**src/rtl/ldm_stm_sequencer_pkg.sv**
```systemverilog
// Shared types and constants for the LDM/STM block-transfer sequencer.
package ldm_stm_sequencer_pkg;

  typedef enum logic [1:0] {
    IDLE = 2'd0,
    XFER = 2'd1,
    WB   = 2'd2,
    FIN  = 2'd3
  } state_t;

  localparam int WORD_BYTES = 4;

  // Number of registers selected by a 16-bit register mask.
  function automatic logic [4:0] popcount16(input logic [15:0] mask);
    logic [4:0] cnt;
    cnt = '0;
    for (int i = 0; i < 16; i++) begin
      cnt = cnt + {4'd0, mask[i]};
    end
    return cnt;
  endfunction

endpackage

```
**src/rtl/ldm_stm_sequencer_if.sv**
```systemverilog
// Memory-side bus of the sequencer: one request/ready handshake per word.
interface ldm_stm_sequencer_if #(
  parameter int DATA_W = 32
);
  logic              mem_req;
  logic              mem_we;
  logic [DATA_W-1:0] mem_addr;
  logic [DATA_W-1:0] mem_wdata;
  logic              mem_ready;
  logic [DATA_W-1:0] mem_rdata;

  modport master (
    output mem_req, mem_we, mem_addr, mem_wdata,
    input  mem_ready, mem_rdata
  );

  modport slave (
    input  mem_req, mem_we, mem_addr, mem_wdata,
    output mem_ready, mem_rdata
  );
endinterface

```
**src/rtl/ldm_stm_sequencer_lowest_set_bit.sv**
```systemverilog
// Priority encoder: index of the lowest set bit of a 16-bit mask.
module lowest_set_bit (
  input  logic [15:0] mask,
  output logic [3:0]  idx,
  output logic        valid
);

  // Scan from the top down so the lowest set bit is the last one written.
  always_comb begin
    idx   = '0;
    valid = 1'b0;
    for (int i = 15; i >= 0; i--) begin
      if (mask[i]) begin
        idx   = 4'(i);
        valid = 1'b1;
      end
    end
  end

endmodule

```
**src/rtl/ldm_stm_sequencer.sv**
```systemverilog
// LDM/STM block-transfer sequencer.
//
//   state | meaning
//   IDLE  | waiting for start; request fields captured on start
//   XFER  | one memory access per remaining register, lowest index first
//   WB    | single-cycle base register writeback
//   FIN   | single-cycle done pulse, then back to IDLE
module ldm_stm_sequencer
  import ldm_stm_sequencer_pkg::*;
#(
  parameter int DATA_W = 32
) (
  input  logic              clock,
  input  logic              reset,
  input  logic              start,
  input  logic              load,
  input  logic [15:0]       reg_list,
  input  logic [DATA_W-1:0] base_addr,
  input  logic [3:0]        base_reg,
  input  logic              up,
  input  logic              pre,
  input  logic              writeback,
  output logic              busy,
  output logic              done,
  ldm_stm_sequencer_if.master mem,
  output logic [3:0]        rf_read_reg,
  input  logic [DATA_W-1:0] rf_read_data,
  output logic              rf_write_en,
  output logic [3:0]        rf_write_reg,
  output logic [DATA_W-1:0] rf_write_data
);

  localparam logic [DATA_W-1:0] STEP = DATA_W'(WORD_BYTES);

  state_t            state_q, state_d;
  logic [15:0]       mask_q, mask_d;
  logic [DATA_W-1:0] addr_q, addr_d;
  logic              load_q, load_d;
  logic [3:0]        base_reg_q, base_reg_d;
  logic [DATA_W-1:0] wb_data_q, wb_data_d;
  logic              do_wb_q, do_wb_d;

  logic [3:0]        cur_reg;
  logic              cur_valid;
  logic [15:0]       mask_clr;
  logic [DATA_W-1:0] span;
  logic [DATA_W-1:0] first_addr;
  logic              xfer;
  logic              ld_wr;
  logic              wb_wr;

  lowest_set_bit u_lsb (
    .mask  (mask_q),
    .idx   (cur_reg),
    .valid (cur_valid)
  );

  // Request decode: total byte span of the list and the address of the first word.
  always_comb begin
    span = DATA_W'(popcount16(reg_list)) * STEP;
    unique case ({up, pre})
      2'b10:   first_addr = base_addr;
      2'b11:   first_addr = base_addr + STEP;
      2'b00:   first_addr = base_addr - span + STEP;
      default: first_addr = base_addr - span;
    endcase
  end

  assign mask_clr = mask_q & ~(16'd1 << cur_reg);

  // Next-state and datapath update; the current register is the lowest bit left in the mask.
  always_comb begin
    state_d    = state_q;
    mask_d     = mask_q;
    addr_d     = addr_q;
    load_d     = load_q;
    base_reg_d = base_reg_q;
    wb_data_d  = wb_data_q;
    do_wb_d    = do_wb_q;
    unique case (state_q)
      IDLE: begin
        if (start) begin
          load_d     = load;
          mask_d     = reg_list;
          addr_d     = first_addr;
          base_reg_d = base_reg;
          wb_data_d  = up ? (base_addr + span) : (base_addr - span);
          // A loaded base register wins over the writeback value.
          do_wb_d    = writeback && !(load && reg_list[base_reg]);
          state_d    = (reg_list != 16'd0) ? XFER : FIN;
        end
      end
      XFER: begin
        if (!cur_valid) begin
          state_d = FIN;
        end else if (mem.mem_ready) begin
          mask_d = mask_clr;
          addr_d = addr_q + STEP;
          if (mask_clr == 16'd0) begin
            state_d = do_wb_q ? WB : FIN;
          end
        end
      end
      WB:      state_d = FIN;
      FIN:     state_d = IDLE;
      default: state_d = IDLE;
    endcase
  end

  // State and captured request registers with synchronous active-low reset.
  always_ff @(posedge clock) begin
    if (!reset) begin
      state_q    <= IDLE;
      mask_q     <= '0;
      addr_q     <= '0;
      load_q     <= 1'b0;
      base_reg_q <= '0;
      wb_data_q  <= '0;
      do_wb_q    <= 1'b0;
    end else begin
      state_q    <= state_d;
      mask_q     <= mask_d;
      addr_q     <= addr_d;
      load_q     <= load_d;
      base_reg_q <= base_reg_d;
      wb_data_q  <= wb_data_d;
      do_wb_q    <= do_wb_d;
    end
  end

  // Strobes are also masked by reset so an abort never lets a final access or write slip out.
  assign xfer  = (state_q == XFER) && cur_valid;
  assign ld_wr = xfer && load_q && mem.mem_ready;
  assign wb_wr = (state_q == WB);

  assign mem.mem_req   = xfer && reset;
  assign mem.mem_we    = xfer && !load_q;
  assign mem.mem_addr  = xfer ? addr_q : '0;
  assign mem.mem_wdata = (xfer && !load_q) ? rf_read_data : '0;
  assign rf_read_reg   = (xfer && !load_q) ? cur_reg : 4'd0;

  assign rf_write_en   = (ld_wr || wb_wr) && reset;
  assign rf_write_reg  = ld_wr ? cur_reg : (wb_wr ? base_reg_q : 4'd0);
  assign rf_write_data = ld_wr ? mem.mem_rdata : (wb_wr ? wb_data_q : '0);

  assign busy = (state_q == XFER) || (state_q == WB);
  assign done = (state_q == FIN);

endmodule

```
**src/flat_wrapper.sv**
```systemverilog
// flat-port wrapper written by rule: the top's interface ports become plain ports
module ldm_stm_sequencer_flat import ldm_stm_sequencer_pkg::*;
#(
  parameter int DATA_W = 32
)
  (clock, reset, start, load, reg_list, base_addr, base_reg, up, pre, writeback, busy, done, rf_read_reg, rf_read_data, rf_write_en, rf_write_reg, rf_write_data, mem_mem_req, mem_mem_we, mem_mem_addr, mem_mem_wdata, mem_mem_ready, mem_mem_rdata);
  ldm_stm_sequencer_if #(.DATA_W(DATA_W)) mem_i ();
  input  logic clock;
  input  logic reset;
  input  logic start;
  input  logic load;
  input  logic [15:0] reg_list;
  input  logic [DATA_W-1:0] base_addr;
  input  logic [3:0] base_reg;
  input  logic up;
  input  logic pre;
  input  logic writeback;
  output logic busy;
  output logic done;
  output logic [3:0] rf_read_reg;
  input  logic [DATA_W-1:0] rf_read_data;
  output logic rf_write_en;
  output logic [3:0] rf_write_reg;
  output logic [DATA_W-1:0] rf_write_data;
  output wire logic [$bits(mem_i.mem_req)-1:0] mem_mem_req;
  output wire logic [$bits(mem_i.mem_we)-1:0] mem_mem_we;
  output wire logic [$bits(mem_i.mem_addr)-1:0] mem_mem_addr;
  output wire logic [$bits(mem_i.mem_wdata)-1:0] mem_mem_wdata;
  input wire logic [$bits(mem_i.mem_ready)-1:0] mem_mem_ready;
  input wire logic [$bits(mem_i.mem_rdata)-1:0] mem_mem_rdata;
  assign mem_mem_req = mem_i.mem_req;
  assign mem_mem_we = mem_i.mem_we;
  assign mem_mem_addr = mem_i.mem_addr;
  assign mem_mem_wdata = mem_i.mem_wdata;
  assign mem_i.mem_ready = mem_mem_ready;
  assign mem_i.mem_rdata = mem_mem_rdata;
  ldm_stm_sequencer #(.DATA_W(DATA_W)) u_core (.clock(clock), .reset(reset), .start(start), .load(load), .reg_list(reg_list), .base_addr(base_addr), .base_reg(base_reg), .up(up), .pre(pre), .writeback(writeback), .busy(busy), .done(done), .mem(mem_i), .rf_read_reg(rf_read_reg), .rf_read_data(rf_read_data), .rf_write_en(rf_write_en), .rf_write_reg(rf_write_reg), .rf_write_data(rf_write_data));
endmodule
```
**config.mk**
```make
export PLATFORM = ihp-sg13g2
export DESIGN_NAME = ldm_stm_sequencer_flat
export DESIGN_NICKNAME = d
export VERILOG_FILES = /design/src/rtl/ldm_stm_sequencer_pkg.sv /design/src/rtl/ldm_stm_sequencer_if.sv /design/src/rtl/ldm_stm_sequencer_lowest_set_bit.sv /design/src/rtl/ldm_stm_sequencer.sv /design/src/flat_wrapper.sv
export SDC_FILE = /design/constraint.sdc
export NUM_CORES = 1
export LEC_CHECK = 0
export BUFFER_PORTS_ARGS = -buffer_cell sg13g2_buf_2
export CAP_MARGIN = 10
export CORE_MARGIN = 20
export CORE_UTILIZATION = 47
export CTS_CLUSTER_DIAMETER = 200
export DETAILED_ROUTE_END_ITERATION = 12
export PLACE_DENSITY_LB_ADDON = 0.3
export SYNTH_ARGS = -nofsm -noshare
export SYNTH_HDL_FRONTEND = slang
export SYNTH_SLANG_ARGS = --single-unit
```
**constraint.sdc**
```tcl
create_clock -name clock -period 4.8 [get_ports clock]
set_clock_uncertainty 0.15 [all_clocks]
set_input_delay 0.24 -clock clock [delete_from_list [all_inputs] [get_ports clock]]
set_output_delay 0.24 -clock clock [all_outputs]
set_load 0.02 [all_outputs]
```
# [Word-level counts from Yosys, hierarchy flattened]
# Index checks and enable logic that the tools add are counted.
[word_totals] input_bits=124 wordCells=119 regBits=88
[op_classes] eq_ne=10 magnitude_cmp=1 n_bitwise=2 addsub=20 reduce_logical=20 shift=1 mux=58
[op_table] cell="32-bit 2-to-1 mux" count=8
[op_table] cell="32-bit by 3-bit adder with 32-bit output (second input constant)" count=3
[op_table] cell="32-bit case mux with 3 select lines" count=1
[op_table] cell="4-bit 2-to-1 mux" count=19
[op_table] cell="5-bit by 1-bit adder with 5-bit output" count=14
[op_table] cell="32-bit case mux with 2 select lines" count=1
[op_table] cell="16-bit 2-to-1 mux" count=3
[op_table] cell="32-bit by 7-bit adder with 32-bit output" count=1
[op_table] cell="16-bit case mux with 2 select lines" count=1
[op_table] cell="32-bit by 7-bit subtractor with 32-bit output" count=1
[op_table] cell="1-bit 2-to-1 mux" count=18
[op_table] cell="16-bit AND" count=1
[op_table] cell="16-bit logical NOT" count=1
[op_table] cell="16-bit inverter" count=1
[op_table] cell="16-bit nonzero test" count=1
[op_table] cell="1-bit by 4-bit left shift with 16-bit output (first input constant)" count=1
[op_table] cell="2-bit 2-to-1 mux" count=5
[op_table] cell="2-bit equality test (second input constant)" count=4
[op_table] cell="1-bit logical AND" count=8
[op_table] cell="2-bit case mux with 4 select lines" count=1
[op_table] cell="3-bit != test (second input constant)" count=2
[op_table] cell="4-bit by 5-bit < comparator with 1-bit output (second input constant)" count=1
[op_table] cell="1-bit binary-select mux with 4-bit select" count=1
[op_table] cell="2-bit logical NOT" count=2
[op_table] cell="other kinds (10)" count=13

# [Longest topological paths before layout]
# Gate-level depths: netlist (run 1).
[logic_depth] ltp_word=24 depth_mapped=27

# [Modules after synthesis]
# From an unflattened synthesis (run 1), not the netlist that was laid out.
[hier_totals] hier_cells=1552 hier_area_um2=18193.4
[modules_own_cells] mod="ldm_stm_sequencer" cells_each=1517 area_each_um2=17850.5 instances=1 seq_area_each_um2=4311.0
[modules_own_cells] mod="lowest_set_bit" cells_each=35 area_each_um2=342.9 instances=1 seq_area_each_um2=0.0

# [Worst setup path before layout (run 1)]
# Ideal clock, no wire load.
[synth_timing] path_kind="input to register" start="input port reg_list[4]" end="register u_core.addr_q[19]" n_path_buf=5 setup_slack_ns=0.963 required_ns=4.522 cell_stages=23 t_arrival_ns=3.558 cell_sequence="buf_8 xor2_1 xnor2_1 xnor2_1 xnor2_1 o21ai_1 buf_1 nand2_1 xnor2_1 mux2_1 a221oi_1 a221oi_1 buf_2 xor2_1 nand3_1 a221oi_1 buf_4 and3_1 buf_1 mux2_1 o21ai_1 xnor2_1 a21oi_1"
[synth_via] elab_chain_len=17
[synth_lines] item="start, declared" line="flat_wrapper.sv:12" source="input logic [15:0] reg_list;"
[synth_lines] item="5-bit by 1-bit adder with 5-bit output (*) (12 in a row)" line="ldm_stm_sequencer_pkg.sv:18" source="cnt = cnt + {4'd0, mask[i]};"
[synth_lines] item="32-bit by 7-bit subtractor with 32-bit output (*)" line="ldm_stm_sequencer.sv:64, ldm_stm_sequencer.sv:65"
[synth_lines] item="32-bit by 3-bit adder with 32-bit output" line="ldm_stm_sequencer.sv:64" source="2'b00: first_addr = base_addr - span + STEP;"
[synth_lines] item="32-bit case mux with 3 select lines (*)" line="ldm_stm_sequencer.sv:61" source="unique case ({up, pre})"
[synth_lines] item="32-bit 2-to-1 mux (*)" line="ldm_stm_sequencer.sv:82" source="if (start) begin"
[synth_lines] item="32-bit case mux with 2 select lines (*)" line="ldm_stm_sequencer.sv:80" source="unique case (state_q)"
[synth_lines] item="end signal, assigned" line="ldm_stm_sequencer.sv:123" source="addr_q <= addr_d;"
[synth_lines] item="end, declared" line="ldm_stm_sequencer.sv:37" source="logic [DATA_W-1:0] addr_q, addr_d;"
# Mark *: on every way between the ends. The rest lies on a longest branch, timed or not. The select of a mux whose other input is x is not followed.
# A chain may end at the register's enable or synchronous reset.

# [Worst setup path in the final report (run 1)]
[layout_timing] start="input port reg_list[4]" end="register u_core.addr_q[17]"
# The elaborated chain is that of the path after synthesis.

==> results of run 1 <==
[critical path: stages]
cell	delay, ns
buf_2	0.09
xor2_1	0.13
xnor2_1	0.30
xnor2_1	0.34
xnor2_1	0.17
o21ai_1	0.28
nand2_1	0.20
xnor2_1	0.25
mux2_1	0.24
a221oi_1	0.29
a221oi_1	0.20
xor2_1	0.22
nand3_1	0.18
a221oi_1	0.32
buf_1	0.17
buf_1	0.14
buf_1	0.16
nand3_1	0.11
o21ai_1	0.11
a22oi_1	0.09
xor2_1	0.13
o21ai_1	0.09
[final timing paths]
check / end / slack (ns) / from
worst min register to register: u_core.wb_data_q[30] / 0.14 / u_core.wb_data_q[30]
worst max-delay path: u_core.addr_q[17] / 0.36 / reg_list[4]
worst max register to register: u_core.addr_q[31] / 1.31 / u_core.addr_q[2]
worst min-delay path: u_core.addr_q[1] / 0.04 / base_addr[1]
[flip-flops by register name, indices dropped and copies added (netlist names)]
register / flops
u_core.addr_q: 32
u_core.wb_data_q: 32
u_core.mask_q: 16
u_core.base_reg_q: 4
u_core.state_q: 2
u_core.do_wb_q: 1
u_core.load_q: 1
[cells by family (layout without fill, tap and decap cells)]
family          after synthesis  count (layout)  share of synthesized area (%)
xor+xnor                     84              84                           7.15
other cells                   1              88                         0.0425
flops                        88              88                           25.3
buf+inv                     237             453                           9.76
compound gates              378             378                           22.2
simple gates                622             622                           32.3
mux                          26              26                           3.35
[power groups by stage]
| stage | clock network (mW) | logic, mW | registers (mW) |
|---|---|---|---|
| 5_1_grt | 0.795 | 1.11 | 1.14 |
| 3_3_place_gp | 0 | 0.966 | 1.14 |
| 6_report | 0.756 | 1.01 | 1.14 |
| 4_1_cts | 0.766 | 0.993 | 1.14 |
| 3_5_place_dp | 0 | 0.982 | 1.14 |
| 2_1_floorplan | 0 | 0.753 | 1.12 |
[stage by stage]
step	area (sq um)	hold WS [ns]	setup WS, ns
after CTS	20300	0.00189	0.519
after detailed placement	19400	0.138	0.223
after global routing	20300	0.0130	0.0829
after global placement	19400	0.135	0.398
after floorplan	17700	0.117	0.963
final	20300	0.0362	0.363
[cell usage in the layout (no fill, tap or decap), drive strengths merged, types with 56 or more instances in the layout]
cell type and n:
a22oi 66, nor3 56, inv 83, nand2 148
and2 90, nor2 120, xnor2 57, buf 364
o21ai 141, tiehi 88, dfrbpq 88, a21oi 120
[final cells by class]
type	instances	share of cell area [%]
inverters	75	2.01
clock buffers	17	3.70
clock inverters	8	0.215
multi-input cells	1110	54.7
flip-flops and latches	88	21.3
tie cells	88	3.15
repair buffers	353	15.0
[layer usage]
layer	vias up	track usage [%]	part of all wire (%)	wire, um
Metal1	5514	-	-	-
Metal5	-	0	0.26	125
Metal3	365	20.2	48	23100
Metal4	16	0.309	4.6	2190
Metal2	5021	27.0	47	22600
==> flow_summary.yaml, run 1 <==
worst_setup_path:
  r2r_cells: 17
  end_kind: "register"
  path_max_fanout: 8
  worst_setup_path_start_kind: "input pin"
  critical_path_arrival_ns: 4.46
  critical_path_class: "input pin to register"
  cp.required_ns: 4.82
logic_synthesis:
  yosys_warnings: 1
  syn_area_per_cell_sq_um: 11.9
  synth_top_area_share_pct: 25.3
  synthFlopType: "dfrbpq_1"
  synth.distinct_cells: 35
  synth.yosys.seq_area_share_pct: 25.3
  synth_area_sq_um: 17100
  synth_most_common_cell: "buf_1"
  synth_top_cell_by_area: "dfrbpq_1"
  ys_seq_elements: 88
  netlist_instances: 1436
  netlist_top_cells_count: "buf_1, nand2_1, o21ai_1"
  ys_top_cells_by_area: "dfrbpq_1, o21ai_1, buf_1, a21oi_1, nand2_1"
floorplanning:
  coreArea_sq_um: 35200
  die_h_um: 231
  floorplan.rows: 49
  die_w_um: 231
  start_util_pct: 48.5
  die_area_sq_um: 53200
  n_tap_cell: 0
  io_pins: 233
clock_tree:
  cts_buffer_depth: 2
  ctsResizeCount: 0
  cts_setup_buffers: 0
  cts_tree: "built"
  path_clk_slew_ns: 0.03
  cts_sinks: 88
  htreeDepth: 4
  clock_latency_ns: 0.30
  cts_buffers: 17
  ctsHoldBuffers: 5
  cts-root-buf: "buf_8"
min_path:
  hold_depth: 4
  min_path_type: "input pin to register"
layout:
  antenna_cells: 0
  regArea_sq_um: 4310
  layout-drive-gt1-share_pct: 14.7
  multiInputGateArea_sq_um: 11100
  n_fill_cell: 2088
  area_growth_pct: 18.8
  finish.utilization_pct: 57.6
  fin_cells: 1739
  fin_nets: 1857
grt:
  grt_max_degree: 17
  grt_pass1_wl_um: 73400
  grt_use_total_pct: 11.7
  grt-ovfl-total: 0
  antenna_found_initial: 0
  grt_pass1_vias: 10700
sta:
  fin_tns_setup_ns: 0
  slew_headroom_pct: 81.2
  fin_crit_sh_pct: 92.4
  drv_fanout: 1
  final_max_slew_viol_count: 0
  timing.fmax_ghz: 0.225
  finalSetupViolations: 0
  finalCriticalPeriod_ns: 4.44
  rsz0062_at_grt: "no"
  hold_viol_final: 0
  tightest_slew_ns: 0.470
flow_run:
  drv_cap: 0
route:
  wl_per_cell_um: 27.6
  via_per_inst: 6.28
  drc: 0
  vias: 10900
  ant_nets: 0
  wl_um: 48000
  dr.pass1.iters: 5
  first_iter_violations: 747
pwr:
  p_sw_share_pct: 31.9
  fin_total_pwr_mw: 2.90
  power_density_nw_per_um2: 143
  p_leak_nw: 1020
  power.internal_mw: 1.97
  comb_power_share_pct: 34.8
  pwr-share-clk_pct: 26.1
  peakVddDrop_mv: 2.56
  p_switching_mw: 0.926
  seqPwrFrac_pct: 39.2
placed_design:
  place.port_buffers: 232
  place_congestion: 0.645
  hpwl_um: 39600
  placedCellCount: 1708
status:
  violations: "fanout limit"
  outcome: "finished with violations"
Note: power is estimated with default switching activity, not from simulation.
==> run 2: changes to the inputs <==
PLACE_DENSITY = 0.71   (was not set)
PLACE_DENSITY_LB_ADDON = not set   (was 0.3)
clock period = 5.3 ns   (was 4.8 ns; I/O delays follow)
==> run 2 against run 1 <==
Against the previous run:
- the flow still finishes with violations (fanout limit)
- critical endpoint is now u_core.addr_q[26]
- sequential share of layout area is 0.086 points higher
- register-to-register slack better by 0.50 ns
- design area is 0.40% lower
==> flow_summary.yaml, run 2 (synthesized netlist as in run 1, its figures left out) <==
clock_tree:
  ctsResizeCount: 0
  cts_buffers: 17
  cts_sinks: 88
  cts_tree: "built"
  cts-root-buf: "buf_8"
  cts_setup_buffers: 0
  cts_buffer_depth: 2
  clock_latency_ns: 0.30
  path_clk_slew_ns: 0.03
  htreeDepth: 4
worst_setup_path:
  r2r_end: "u_core.addr_q[31]"
  end_kind: "register"
  timing.critical_path.slowest_cell_delay_ns: 0.45
  r2r_cells: 17
  worst_setup_path_start_kind: "input pin"
  critical_path_arrival_ns: 4.93
  path_max_fanout: 8
  r2r_start: "u_core.addr_q[2]"
  critical_path_class: "input pin to register"
  slowest_stage: "a221oi_1"
  rrSetupSlack_ns: 1.81
  path_cells: "buf_2, xor2_1, xnor2_1, xnor2_1, xnor2_1, o21ai_1, nand2_1, xnor2_1, xor2_1, a21oi_1, a221oi_1, xor2_1, nand3_1, a221oi_1, buf_2, nand4_1, nor3_1, xor2_1, a221oi_1, nor2b_1"
  cp.required_ns: 5.34
sta:
  setup_slack_ns: 0.414
  hold_viol_final: 0
  fin_crit_sh_pct: 92.2
  final_max_slew_viol_count: 0
  rsz0062_at_grt: "no"
  fin_tns_setup_ns: 0
  finalCriticalPeriod_ns: 4.89
  timing.fmax_ghz: 0.205
  finalSetupViolations: 0
  drv_fanout: 1
  slew_headroom_pct: 77.9
  tightest_slew_ns: 0.554
grt:
  grt_pass1_wl_um: 72100
  grt_use_total_pct: 11.4
  antenna_found_initial: 0
  grt_max_degree: 17
  grt_pass1_vias: 10600
  grt-ovfl-total: 0
floorplanning:
  floorplan.rows: 49
  io_pins: 233
  die_area_sq_um: 53200
  die_w_um: 231
  die_h_um: 231
  coreArea_sq_um: 35200
  n_tap_cell: 0
  start_util_pct: 48.5
layout:
  finish.utilization_pct: 57.3
  fin_nets: 1849
  layout-drive-gt1-share_pct: 14.9
  fin_cells: 1731
  final_cell_mix: "buf_2, nand2_1, o21ai_1"
  reg_top3: "u_core.addr_q: 32 flops, u_core.wb_data_q: 32 flops, u_core.mask_q: 16 flops"
  area_growth_pct: 18.3
  final_common_cell: "buf_2"
  antenna_cells: 0
min_path:
  worstHoldEndpoint: "u_core.base_reg_q[3]"
  hold_start: "base_reg[3]"
  min_path_type: "input pin to register"
  hold_depth: 3
route:
  drc: 0
  first_iter_violations: 725
  vias: 10800
  via_per_inst: 6.26
  dr.pass1.iters: 5
  ant_nets: 0
  wl_per_cell_um: 27.4
  wl_um: 47400
pwr:
  p_leak_nw: 1030
  peakVddDrop_mv: 4.93
  power_density_nw_per_um2: 130
placed_design:
  place.port_buffers: 232
  pre_cts_ws_ns: 0.261
  hpwl_um: 39000
  place_congestion: 0.638
  placedCellCount: 1703
status:
  outcome: "finished with violations"
  violations: "fanout limit"
flow_run:
  drv_cap: 0
[run 2: final cells by class]
| class | instances | area, sq um |
|---|---|---|
| clock buffers | 17 | 749 |
| clock inverters | 8 | 43.5 |
| fillers | 2051 | 15000 |
| inverters | 75 | 408 |
| multi-input cells | 1110 | 11100 |
| flip-flops and latches | 88 | 4310 |
| tie cells | 88 | 639 |
| repair buffers | 345 | 2960 |
[run 2: worst max-delay path by stage]
| stage | endpoint | from | depth (start not counted) |
|---|---|---|---|
| final | u_core.addr_q[26] | reg_list[2] | 20 |
| after floorplan | u_core.addr_q[19] | reg_list[4] | 23 |
| after global placement | u_core.addr_q[26] | reg_list[2] | 20 |
| after CTS | u_core.addr_q[26] | reg_list[2] | 20 |
| after detailed placement | u_core.addr_q[26] | reg_list[2] | 20 |
| after global routing | u_core.addr_q[26] | reg_list[4] | 20 |
[run 2: metrics by stage]
step | power (mW) | hold slack [ns] | instance area, sq um
final | 2.62 | 0.0442 | 20200
after detailed placement | 1.93 | 0.135 | 19300
after global routing | 2.75 | 0.00114 | 20200
after global placement | 1.92 | 0.133 | 19300
after CTS | 2.62 | 0.00261 | 20200
after floorplan | 1.70 | 0.117 | 17700
[run 2: power breakdown]
| part | switching, mW | internal [mW] | total, mW |
|---|---|---|---|
| Clock | 0.224 | 0.457 | 0.681 |
| Combinational | 0.574 | 0.341 | 0.914 |
| Sequential | 0.0408 | 0.987 | 1.03 |
| Total | 0.838 | 1.78 | 2.62 |
[run 2: routing by layer]
layer   routed length (um)  vias to the layer above  GRT usage, %
Metal1                   -                     5491             -
Metal2               22100                     4971          26.3
Metal3               22900                      355          19.7
Metal4                2270                       12         0.203
Metal5                 122                        -        0.0515
[run 2: worst max-delay path: cells and delay by family]
kind	cells	cell delay, ns
AND/OR/NAND/NOR	5	0.90
AO/OA/AOI/OAI	5	1.45
buffers and inverters	2	0.31
XOR/XNOR	8	1.99
[run 2: repair_timing]
| item | 4_1_cts | 5_1_grt |
|---|---|---|
| hold buffers | 3 | 0 |
| endpoints found under the setup margin | 0 | 0 |
| hold endpoints to repair | 3 | 0 |
